[src/rtl/uart_tx.sv]
// UART transmitter: 8 data bits LSB first, one stop bit, one-entry holding register.
// Define UART_TX_PARITY_EN to add an even-parity bit between the data and the stop bit.
module uart_tx #(
    parameter int BAUD_DIV = 16
) (
    input  logic       clk,
    input  logic       rst,
    input  logic [7:0] data,
    input  logic       wr,
    input  logic       ce,
    output logic       rdy,
    output logic       busy,
    output logic       tdc,
    output logic       Txd
);

    localparam int CW = $clog2(BAUD_DIV);

`ifdef UART_TX_PARITY_EN
    typedef enum logic [2:0] {IDLE, START, DATA, PARITY, STOP} state_t;
`else
    typedef enum logic [2:0] {IDLE, START, DATA, STOP} state_t;
`endif

    state_t          state_q, state_d;
    logic [CW-1:0]   cnt_q, cnt_d;
    logic [2:0]      idx_q, idx_d;
    logic [7:0]      sh_q, sh_d;
    logic [7:0]      hold_q, hold_d;
    logic            hfull_q, hfull_d;
    logic            tdc_q, tdc_d;
    logic            txd_q, txd_d;
`ifdef UART_TX_PARITY_EN
    logic            par_q, par_d;
`endif

    logic accept;
    logic bit_end;

    assign rdy     = ~hfull_q;
    assign busy    = (state_q != IDLE);
    assign tdc     = tdc_q;
    assign Txd     = txd_q;
    assign accept  = wr & ce & ~hfull_q;
    assign bit_end = (cnt_q == CW'(BAUD_DIV - 1));

    always_ff @(posedge clk) begin
        if (rst) begin
            state_q <= IDLE;
            cnt_q   <= '0;
            idx_q   <= '0;
            sh_q    <= '0;
            hold_q  <= '0;
            hfull_q <= 1'b0;
            tdc_q   <= 1'b0;
            txd_q   <= 1'b1;
`ifdef UART_TX_PARITY_EN
            par_q   <= 1'b0;
`endif
        end else begin
            state_q <= state_d;
            cnt_q   <= cnt_d;
            idx_q   <= idx_d;
            sh_q    <= sh_d;
            hold_q  <= hold_d;
            hfull_q <= hfull_d;
            tdc_q   <= tdc_d;
            txd_q   <= txd_d;
`ifdef UART_TX_PARITY_EN
            par_q   <= par_d;
`endif
        end
    end

    // Txd is computed for the state being entered so the registered line lines up with state_q.
    always_comb begin
        state_d = state_q;
        cnt_d   = cnt_q;
        idx_d   = idx_q;
        sh_d    = sh_q;
        hold_d  = hold_q;
        hfull_d = hfull_q;
        tdc_d   = 1'b0;
        txd_d   = txd_q;
`ifdef UART_TX_PARITY_EN
        par_d   = par_q;
`endif

        if (state_q != IDLE) begin
            cnt_d = bit_end ? '0 : cnt_q + CW'(1);
        end

        unique case (state_q)
            IDLE: begin
                txd_d = 1'b1;
                if (accept) begin
                    state_d = START;
                    cnt_d   = '0;
                    idx_d   = '0;
                    sh_d    = data;
                    txd_d   = 1'b0;
`ifdef UART_TX_PARITY_EN
                    par_d   = ^data;
`endif
                end
            end
            START: begin
                if (bit_end) begin
                    state_d = DATA;
                    idx_d   = '0;
                    txd_d   = sh_q[0];
                end
            end
            DATA: begin
                if (bit_end) begin
                    if (idx_q == 3'd7) begin
`ifdef UART_TX_PARITY_EN
                        state_d = PARITY;
                        txd_d   = par_q;
`else
                        state_d = STOP;
                        txd_d   = 1'b1;
`endif
                    end else begin
                        idx_d = idx_q + 3'd1;
                        sh_d  = {1'b0, sh_q[7:1]};
                        txd_d = sh_q[1];
                    end
                end
            end
`ifdef UART_TX_PARITY_EN
            PARITY: begin
                if (bit_end) begin
                    state_d = STOP;
                    txd_d   = 1'b1;
                end
            end
`endif
            STOP: begin
                if (bit_end) begin
                    tdc_d = 1'b1;
                    if (hfull_q) begin
                        state_d = START;
                        cnt_d   = '0;
                        idx_d   = '0;
                        sh_d    = hold_q;
                        hfull_d = 1'b0;
                        txd_d   = 1'b0;
`ifdef UART_TX_PARITY_EN
                        par_d   = ^hold_q;
`endif
                    end else if (accept) begin
                        state_d = START;
                        cnt_d   = '0;
                        idx_d   = '0;
                        sh_d    = data;
                        txd_d   = 1'b0;
`ifdef UART_TX_PARITY_EN
                        par_d   = ^data;
`endif
                    end else begin
                        state_d = IDLE;
                        txd_d   = 1'b1;
                    end
                end
            end
            default: begin
                state_d = IDLE;
                txd_d   = 1'b1;
            end
        endcase

        // A write mid-frame parks in the holding register; the last STOP clock loads directly instead.
        if (accept && (state_q != IDLE) && !((state_q == STOP) && bit_end)) begin
            hold_d  = data;
            hfull_d = 1'b1;
        end
    end

endmodule

[config.mk]
export PLATFORM = asap7
export DESIGN_NAME = uart_tx
export DESIGN_NICKNAME = d
export VERILOG_FILES = /design/src/rtl/uart_tx.sv
export SDC_FILE = /design/constraint.sdc
export NUM_CORES = 1
export LEC_CHECK = 0
export BUFFER_PORTS_ARGS = -buffer_cell BUFx2_ASAP7_75t_R
export CORE_ASPECT_RATIO = 2
export CORE_UTILIZATION = 50
export CORNER = BC
export DETAILED_ROUTE_END_ITERATION = 10
export PLACE_DENSITY = 0.81
export SETUP_SLACK_MARGIN = 40.0
export SLEW_MARGIN = 20
export SYNTH_ARGS = -nofsm -noshare
export SYNTH_HDL_FRONTEND = slang
export SYNTH_SLANG_ARGS = --single-unit
[constraint.sdc]
# times in ps, capacitances in fF
create_clock -name clk -period 455 [get_ports clk]
set_input_delay 45.5 -clock clk [delete_from_list [all_inputs] [get_ports clk]]
set_output_delay 45.5 -clock clk [all_outputs]
set_load 2 [all_outputs]
After elaboration in Yosys (flattened, before gate mapping)
Cells that the tools add are included.
{"block": "op_classes", "n_eq_ne": 11, "muxes": 38, "addsub": 2, "reduce_logical": 16, "bitwise_logic": 4}
{"operator": "8-bit 2-to-1 mux", "n": 5}
{"operator": "3-bit 2-to-1 mux", "n": 11}
{"operator": "3-bit one-hot mux with 4 select lines", "n": 2}
{"operator": "8-bit one-hot mux with 3 select lines", "n": 1}
{"operator": "4-bit 2-to-1 mux", "n": 5}
{"operator": "1-bit 2-to-1 mux", "n": 12}
{"operator": "2-bit != test, second input constant", "n": 6}
{"operator": "5-bit AND reduction", "n": 2}
{"operator": "4-bit one-hot mux with 2 select lines", "n": 1}
{"operator": "3-bit by 2-bit == test with 1-bit output, second input constant", "n": 2}
{"operator": "3-bit nonzero test", "n": 2}
{"operator": "4-bit by 1-bit adder with 4-bit output, second input constant", "n": 1}
{"operator": "4-bit == test, second input constant", "n": 1}
{"operator": "1-bit one-hot mux with 4 select lines", "n": 1}
{"operator": "4-bit AND reduction", "n": 1}
{"operator": "2-bit nonzero test", "n": 2}
{"operator": "4-bit nonzero test", "n": 1}
{"operator": "3-bit by 1-bit adder with 3-bit output, second input constant", "n": 1}
{"operator": "3-bit by 1-bit == test with 1-bit output, second input constant", "n": 1}
{"operator": "3-bit == test, second input constant", "n": 1}
{"operator": "1-bit logical AND", "n": 3}
{"operator": "3-bit zero test", "n": 1}
{"operator": "3-bit AND reduction", "n": 1}
{"operator": "1-bit AND", "n": 2}
{"operator": "4 further kinds", "n": 5}
{"block": "word_totals", "reg_bits": 29, "out_inout_bits": 4, "word_cells": 79}

Depth between registers and ports, before layout
Gate-level depths: netlist of the first run.
{"block": "depth", "ltp_word": 7, "ltp_mapped": 7}

Least setup slack after synthesis of the first run
Ideal clock, no wire load.
{"block": "synth_timing", "path_type": "flip-flop to flip-flop", "from": "register state_q[0]", "to": "register sh_q[0]", "setup_time_ps": 15.2, "t_arrival_ps": 172.3, "path_stages_with_launch": 7, "required_ps": 439.8, "n_path_buf": 2, "setup_slack_ps": 267.5, "cell_sequence": "DFFHQNx1 > BUFx6f > INVx2 > OR5x1 > BUFx3 > NAND3x1 > OA211x2"}
{"block": "synth_between", "elab_chain_len": 3}
{"element": "from (decl)", "line": "25", "rtl": "state_t state_q, state_d;"}
{"element": "from (signal assigned)", "line": "61", "rtl": "state_q <= state_d;"}
{"element": "3-bit by 2-bit == test with 1-bit output / 3-bit zero test (equally long branches)", "line": "93", "rtl": "unique case (state_q)"}
{"element": "2-bit != test (no line) / 3-bit nonzero test (equally long branches)"}
{"element": "4-bit AND reduction (no line)"}
{"element": "to (signal assigned)", "line": "52", "rtl": "sh_q <= '0;"}
{"element": "to (signal assigned)", "line": "64", "rtl": "sh_q <= sh_d;"}
{"element": "to (decl)", "line": "28", "rtl": "logic [7:0] sh_q, sh_d;"}
Parallel ways exist; a longest one is shown, timed or not.
A chain may end at the register's enable or synchronous reset.

Final worst setup path of the first run
{"block": "layout_timing", "from": "register state_q[0]", "to": "register sh_q[7]"}
Same word-level chain as after synthesis.

==> impl_metrics.yaml, run 1 <==
layout:
  final_core_util_pct: 54.8
  n_antenna_cell: 0
  fin_nets: 211
  area_delta_synth_final_pct: 6.91
  drive_above_1_share_pct: 40.9
synth:
  synth_top_area_share_pct: 31.7
  syn-num-nets: 206
  seq_area_frac_synth_pct: 31.7
  yosysTopAreaCell: "DFFHQNx1"
  synth_area_per_cell_um2: 0.133
  synthCells: 194
  synth_area_leaders: "DFFHQNx1 (32%), OA211x2 (9.5%), AO31x2 (7.3%)"
  synth_ff_type: "DFFHQNx1"
  syn_area_um2: 25.7
  ys_types: 37
  synth_warnings: 1
  ys_ff_latch: 28
  async_reset_ff_share_pct: 0
power_and_ir_drop:
  switchingPower_uw: 56.1
  peakVddDrop_uv: 2830
  p_seq_share_pct: 53.6
  switching_share_pct: 28.4
  p_leak_uw: 0.0165
  internal_power_uw: 141
  power.total_uw: 197
  pwr-share-clk_pct: 21.7
  comb_power_share_pct: 24.7
  p_per_area_nw_per_um2: 7170
sta:
  worstMarginPinSlew_ps: 103
  tns_ps: 0
  maxSlewViolCount: 0
  clock.fmax_ghz: 4.14
  final-hold-violation-count: 0
  setup_viol: 0
  slew_headroom_pct: 67.9
  finalCritPeriodShare_pct: 53.0
  rsz0062_at_grt: "no"
  finClkSkew_ps: 3.18
  finalCriticalPeriod_ps: 241
die:
  num_rows: 37
  core_area_um2: 50.2
  die_y_um: 12.1
  pin_count: 16
  die_area_um2: 85.9
  start_util_pct: 51.3
  die_w_um: 7.07
placement:
  portBuffers: 15
  place_congestion: 0.509
  dpl.hpwl_um: 326
global_routing:
  grt_max_degree: 25
  grt_pass1_wl_um: 706
  globalRouteOverflowTotal: 0
  grtUsageTotal_pct: 6.27
  grt_pass1_vias: 1646
critical_path:
  cp_top_family: "simple AND/OR/NAND/NOR gates"
  startpoint_type: "flip-flop"
  cp-end-kind: "flip-flop"
  slowest_stage: "OR5x1"
  cp.arrival_ps: 272
  worstPathRequired_ps: 486
  cpPeakStageDelay_ps: 67
  setup.worst_path.class: "flip-flop to flip-flop"
  cp_max_fo: 11
  path_cells: "INVx2 > OR5x1 > NAND3x1 > OA211x2"
  path_buf_inv: 1
clocking:
  cts_buffer_depth: 2
  cts_tree: "done"
  hold_buffers: 0
  cts.sinks: 28
  htree_num_levels: 1
  ctsResizeCount: 0
  cts-buffers-inserted: 3
  clk_latency_ps: 39
  postCtsSetupBuffers: 0
  clock-root-buffer: "BUFx2"
  clkSlewWorstSetupHoldPaths_ps: 34
flow_run:
  maxCapViolations: 0
hold_path:
  hp-class: "primary input to flip-flop"
routing:
  routed_via_density: 6.18
  ant_nets: 0
  wl_um: 417
  drtPass1Iterations: 2
  vias: 1681
  drt_iter0_markers: 34
  wire_per_inst_um: 1.53
  route.detailed.drc: 0
outcome:
  status: "complete, no violations"
[cells in the final DEF (no fill, tap or decap), types with 2 or more instances in the layout]
master / count
AO222x2: 5
AND2x2: 4
OR4x2: 3
INVx1: 27
OR3x1: 6
AO32x1: 2
DFFHQNx1: 28
AOI21x1: 4
OA211x2: 21
NOR2x1: 3
AO31x2: 8
AND4x1: 10
NAND3x1: 3
OAI21x1: 5
AND3x1: 4
AO22x1: 2
OR2x2: 9
BUFx2: 18
OR4x1: 2
OR3x4: 2
AO21x1: 12
OA21x2: 3
NAND2x1: 6
[sequential cells by signal, summed over array words and instances, names as in the netlist]
register / cells
hold_q: 8
sh_q: 8
hfull_q: 1
state_q: 2
cnt_q: 4
tdc: 1
idx_q: 3
Txd: 1
[metal layers]
metal / wire length [µm] / vias up / GRT usage [%]
M5: 17 / 0 / 3.20
M1: - / 712 / -
M7: 0 / - / 0
M6: 0 / 0 / 0
M3: 237 / 53 / 14.3
M2: 146 / 901 / 11.6
M4: 16 / 15 / 1.12
[synthesized netlist by cell type (3+ instances only)]
master / instances
AO31x2: 8
OR4x2: 3
OA211x2: 21
OAI21x1: 5
NAND2x1: 6
AOI21x1: 4
BUFx6f: 6
AO222x2: 5
AND2x2: 4
NAND3x1: 3
NOR2x1: 3
OR2x2: 9
AO21x1: 12
INVx1: 27
AND3x1: 4
DFFHQNx1: 28
BUFx2: 4
OA21x2: 3
AND4x1: 10
OR3x1: 6
[power by group through the flow]
stage	clock network, µW	registers [µW]	logic, µW
final	42.8	106	48.6
after global routing	46.0	106	50.9
after CTS	43.8	106	48.8
after detailed placement	0	109	48.7
after global placement	0	109	48.4
after floorplan	0	107	48.4
[per-stage QoR]
stage / cells / area [µm²] / hold WS (ps) / worst slack (ps)
finish: 272 / 27.5 / 17.6 / 214
global route: 272 / 27.5 / 15.2 / 207
CTS: 272 / 27.5 / 16.1 / 216
detailed placement: 268 / 27.2 / 45.2 / 217
global placement: 268 / 27.2 / 44.9 / 220
floorplan: 194 / 25.7 / 43.5 / 268
[final timing paths]
kind / start / endpoint / slack, ps / cells after the start
max: state_q[0]$_SDFFE_PP0P_ / sh_q[7]$_SDFFE_PP0P_ / 214 / 4
min: rst / cnt_q[3]$_SDFF_PP0_ / 18 / 2
max reg2reg: state_q[0]$_SDFFE_PP0P_ / sh_q[7]$_SDFFE_PP0P_ / 214 / 4
min reg2reg: cnt_q[3]$_SDFF_PP0_ / cnt_q[3]$_SDFF_PP0_ / 47 / 2
[cells by family (layout without fill, tap and decap cells)]
family / count (synthesis) / in the layout / synth area share, %
buffers and inverters: 44 / 48 / 12.4
AO/OA/AOI/OAI: 65 / 65 / 33.3
XOR/XNOR: 1 / 1 / 0.623
AND/OR/NAND/NOR: 56 / 56 / 21.9
flip-flops: 28 / 28 / 31.7
[cell type report]
cell class	count	area (µm²)
Multi-Input combinational cell	122	14.4
Tap cell	74	2.16
Clock buffer	4	0.335
Sequential cell	28	8.16
Timing Repair Buffer	15	1.09
Inverter	29	1.39
Fill cell	284	22.7
(Power assumes the default switching activity.)
==> run 2, diff against run 1 <==
==> constraint.sdc (replaced) <==
# times in ps, capacitances in fF
create_clock -name clk -period 240 [get_ports clk]
set_input_delay 24 -clock clk [delete_from_list [all_inputs] [get_ports clk]]
set_output_delay 24 -clock clk [all_outputs]
set_load 2 [all_outputs]
==> impl_metrics.yaml, run 2 (synthesis results as in run 1) <==
clocking:
  clock-root-buffer: "BUFx2"
  clk_latency_ps: 39
  cts.sinks: 28
  cts-buffers-inserted: 3
  cts_buffer_depth: 2
  cts_tree: "done"
  htree_num_levels: 1
  clkSlewWorstSetupHoldPaths_ps: 34
layout:
  largest_registers: "hold_q x8, sh_q x8, cnt_q x4"
  fin_nets: 220
  fin_area_um2: 28.2
  final_cell_mix: "DFFHQNx1 (27), INVx1 (27), OA211x2 (21)"
  area_delta_synth_final_pct: 9.57
  final_core_util_pct: 56.2
  drive_above_1_share_pct: 43.7
  n_antenna_cell: 0
routing:
  topRoutingLayerUsed: "M5"
  wl_um: 441
  wl_m4_um: 20
  drt_iter0_markers: 45
  ant_nets: 0
  routed_via_density: 6.32
  route.detailed.drc: 0
  drtPass1Iterations: 4
  m3WireLength_um: 249
  wire_per_inst_um: 1.58
  vias: 1770
  drt-m2-wl_um: 155
die:
  die_area_um2: 85.9
  core_area_um2: 50.2
  start_util_pct: 51.3
  die_w_um: 7.07
  die_y_um: 12.1
  num_rows: 37
  pin_count: 16
sta:
  tns_ps: 0
  rsz0062_at_grt: "no"
  finalCriticalPeriod_ps: 195
  slew_headroom_pct: 68.9
  clock.fmax_ghz: 5.13
  maxSlewViolCount: 0
  worstMarginPinSlew_ps: 99.5
  final-hold-violation-count: 0
  finalCritPeriodShare_pct: 81.2
  setup_viol: 0
  finClkSkew_ps: 4.39
critical_path:
  cp-end-kind: "flip-flop"
  cp_max_fo: 10
  cp.arrival_ps: 226
  setup.worst_path.class: "flip-flop to flip-flop"
  startpoint_type: "flip-flop"
  worstPathRequired_ps: 271
global_routing:
  grt_pass1_vias: 1704
  grt_max_degree: 25
  grtUsageTotal_pct: 6.43
  globalRouteOverflowTotal: 0
  grt_pass1_wl_um: 728
power_and_ir_drop:
  p_per_area_nw_per_um2: 12900
  p_leak_uw: 0.0175
  peakVddDrop_uv: 5940
  power.total_uw: 365
placement:
  place_congestion: 0.508
  portBuffers: 15
  dpl_cell_area_um2: 27.6
  dpl.hpwl_um: 338
hold_path:
  hp-class: "primary input to flip-flop"
outcome:
  status: "complete, no violations"
flow_run:
  maxCapViolations: 0
==> run 2: cell count changes in the layout (fill, tap and decap cells not counted), sizes merged <==
cell   change
BUF        +7
NAND2      +1
==> run 2: cell type report <==
cell class,count,area [µm²]
clock buffer,3,0.219
fill,283,22.0
inverter,29,1.39
multi-input combinational,123,14.5
sequential,28,8.18
tap,74,2.16
timing repair buffer,23,1.78
==> run 2: worst max-delay path, stage by stage, from the launching register on <==
cell	delay [ps]
DFFHQNx2	62
AND2x4	28
INVx8	10
NAND2x1	19
BUFx3	22
OR4x2	32
AOI21x1	9
==> run 2: final timing paths <==
check | from | endpoint | slack, ps | cells after the start
setup / recovery | state_q[0]$_SDFFE_PP0P_ | cnt_q[3]$_SDFF_PP0_ | 45 | 6
hold / removal | data[2] | hold_q[2]$_SDFFE_PP0P_ | 3 | 2
setup reg to reg | state_q[0]$_SDFFE_PP0P_ | cnt_q[3]$_SDFF_PP0_ | 45 | 6
hold reg to reg | cnt_q[3]$_SDFF_PP0_ | cnt_q[3]$_SDFF_PP0_ | 47 | 2
==> run 2: timing repair <==
action / in CTS / in global routing
hold buffers: 1 / 0
endpoints found under the hold margin: 3 / 0
resized for setup: 1 / 1
pin swaps: 1 / 1
gates cloned: 0 / 1
setup buffers: 2 / 0
endpoints found under the setup margin: 8 / 9
==> run 2: routing by layer <==
layer	up-vias	GRT usage [%]
M1	730	-
M2	954	12.0
M3	72	14.6
M4	14	1.12
M5	0	3.15
M6	0	0
M7	-	0
==> run 2: power by group <==
group / switching (µW) / total, µW / internal [µW]
clock: 50.9 / 68.2 / 17.3
combinational: 46.6 / 98.6 / 52.0
sequential: 7.15 / 198 / 191
total: 105 / 365 / 260
==> run 2: stage by stage <==
| stage | cells | hold WS (ps) | worst slack (ps) |
|---|---|---|---|
| after floorplan | 194 | 35.1 | 52.5 |
| after global placement | 273 | 39.1 | 36.9 |
| after detailed placement | 273 | 39.2 | 34.8 |
| after CTS | 279 | 2.59 | 41.4 |
| after global routing | 280 | 1.45 | 40.1 |
| final | 280 | 3.19 | 45.1 |
==> run 3, diff against run 2 <==
==> constraint.sdc (replaced) <==
# times in ps, capacitances in fF
create_clock -name clk -period 200 [get_ports clk]
set_input_delay 20 -clock clk [delete_from_list [all_inputs] [get_ports clk]]
set_output_delay 20 -clock clk [all_outputs]
set_load 2 [all_outputs]
==> impl_metrics.yaml, run 3 (synthesis results as in run 1) <==
global_routing:
  grt_pass1_vias: 2054
  grtUsageTotal_pct: 8.21
  globalRouteOverflowTotal: 0
  grt_pass1_wl_um: 893
  grt_max_degree: 25
critical_path:
  cp_top_family: "simple AND/OR/NAND/NOR gates"
  setup.worst_path.class: "flip-flop to flip-flop"
  cp-end-kind: "flip-flop"
  worstPathRequired_ps: 233
  startpoint_type: "flip-flop"
  path_buf_inv: 1
  cp.arrival_ps: 208
  cpPeakStageDelay_ps: 47
  cp_max_fo: 5
  path_cells: "OR4x2 > BUFx6f > OR4x2 > NAND2x1 > AND3x1"
  slowest_stage: "DFFHQNx2"
  crit_path_frequent_cell: "OR4x2"
layout:
  final_core_util_pct: 63.6
  largest_registers: "hold_q x8, sh_q x8, cnt_q x4"
  final_cell_mix: "INVx1 (27), BUFx2 (26), DFFHQNx1 (25)"
  n_antenna_cell: 0
  layout.cells.non_filler: 309
  layout_commonest_cell: "INVx1"
  multi_input_area_um2: 15.0
  drive_above_1_share_pct: 54.0
  fillers: 261
  fin_area_um2: 31.9
  area_delta_synth_final_pct: 23.9
  seqCellArea_um2: 8.21
  fin_nets: 248
clocking:
  clk_latency_ps: 40
  clock-root-buffer: "BUFx2"
  clkSlewWorstSetupHoldPaths_ps: 35
  cts_tree: "done"
  cts.sinks: 28
  cts-buffers-inserted: 3
  cts_buffer_depth: 2
  htree_num_levels: 1
power_and_ir_drop:
  p_leak_uw: 0.0225
  p_per_area_nw_per_um2: 15100
  peakVddDrop_uv: 5780
routing:
  ant_nets: 0
  wire_per_inst_um: 1.79
  route.detailed.drc: 0
  drt_iter0_markers: 23
  drtPass1Iterations: 3
  wl_um: 553
  routed_via_density: 6.30
  vias: 1948
flow_run:
  maxCapViolations: 0
placement:
  dpl_cell_area_um2: 28.3
  place_congestion: 0.500
  dpl.hpwl_um: 379
  portBuffers: 15
  placed_cells: 279
sta:
  tns_ps: 0
  finalCritPeriodShare_pct: 87.3
  worstMarginPinSlew_ps: 103
  final-hold-violation-count: 0
  maxSlewViolCount: 0
  clock.fmax_ghz: 5.72
  finalCriticalPeriod_ps: 175
  slew_headroom_pct: 67.8
  rsz0062_at_grt: "yes"
  hold-worst-slack_ps: 2.22
  finClkSkew_ps: 3.84
  setup_viol: 0
die:
  num_rows: 37
  core_area_um2: 50.2
  die_area_um2: 85.9
  start_util_pct: 51.3
  die_y_um: 12.1
  die_w_um: 7.07
  pin_count: 16
hold_path:
  hp-class: "primary input to flip-flop"
outcome:
  status: "complete, no violations"
run 3: changes by cell type in the layout (fill, tap and decap cells not counted), sizes merged:
cell | previous run | this run
BUF | 26 | 55
run 3: layer usage:
| metal | part of all wire (%) | up-vias | global-route usage [%] | wire length [µm] |
|---|---|---|---|---|
| M7 | 0 | - | 0 | 0 |
| M6 | 0 | 0 | 0 | 0 |
| M5 | 4.9 | 0 | 4.52 | 27 |
| M4 | 5.2 | 21 | 0.924 | 29 |
| M3 | 60 | 77 | 20.1 | 333 |
| M2 | 29 | 1065 | 13.5 | 163 |
| M1 | - | 785 | - | - |
run 3: path summary, 6_finish.rpt:
path	startpoint	endpoint	slack, ps	cells past startpoint
max reg2reg	cnt_q[1]$_SDFF_PP0_	state_q[0]$_SDFFE_PP0P_	25	5
min	rst	cnt_q[2]$_SDFF_PP0_	2	3
max	cnt_q[1]$_SDFF_PP0_	state_q[0]$_SDFFE_PP0P_	25	5
min reg2reg	cnt_q[3]$_SDFF_PP0_	cnt_q[3]$_SDFF_PP0_	49	2
run 3: area by class of cell:
class	instances	area share, %
clock buffers	4	1.05
inverters	29	4.48
multi-input cells	123	47.2
flip-flops and latches	28	25.7
well taps	74	6.77
repair buffers	51	14.8
run 3: worst reg2reg max path: stages (launching register included):
cell	delay (ps)
DFFHQNx2	47
OR4x2	43
BUFx6f	21
OR4x2	29
NAND2x1	9
AND3x1	20
run 3: power breakdown:
group          switching, µW  leakage (µW)  internal, µW  total, µW
sequential              8.24       0.00468           230        238
clock                   68.3      0.000217          32.7        101
combinational           64.4        0.0176          77.8        142
run 3: repair_timing:
| action | in CTS | in global routing |
|---|---|---|
| pin swaps | 12 | 13 |
| hold endpoints to repair | 12 | 0 |
| hold buffers | 9 | 0 |
| cloned | 1 | 0 |
| setup buffers | 13 | 3 |
| setup endpoints to repair | 25 | 26 |
| gates resized for setup | 22 | 2 |
run 3: through the flow:
stage	setup WS, ps	power [µW]
after global routing	21.4	493
after floorplan	14.7	356
after CTS	27.3	477
final	25.3	481
after global placement	11.0	367
after detailed placement	8.85	368
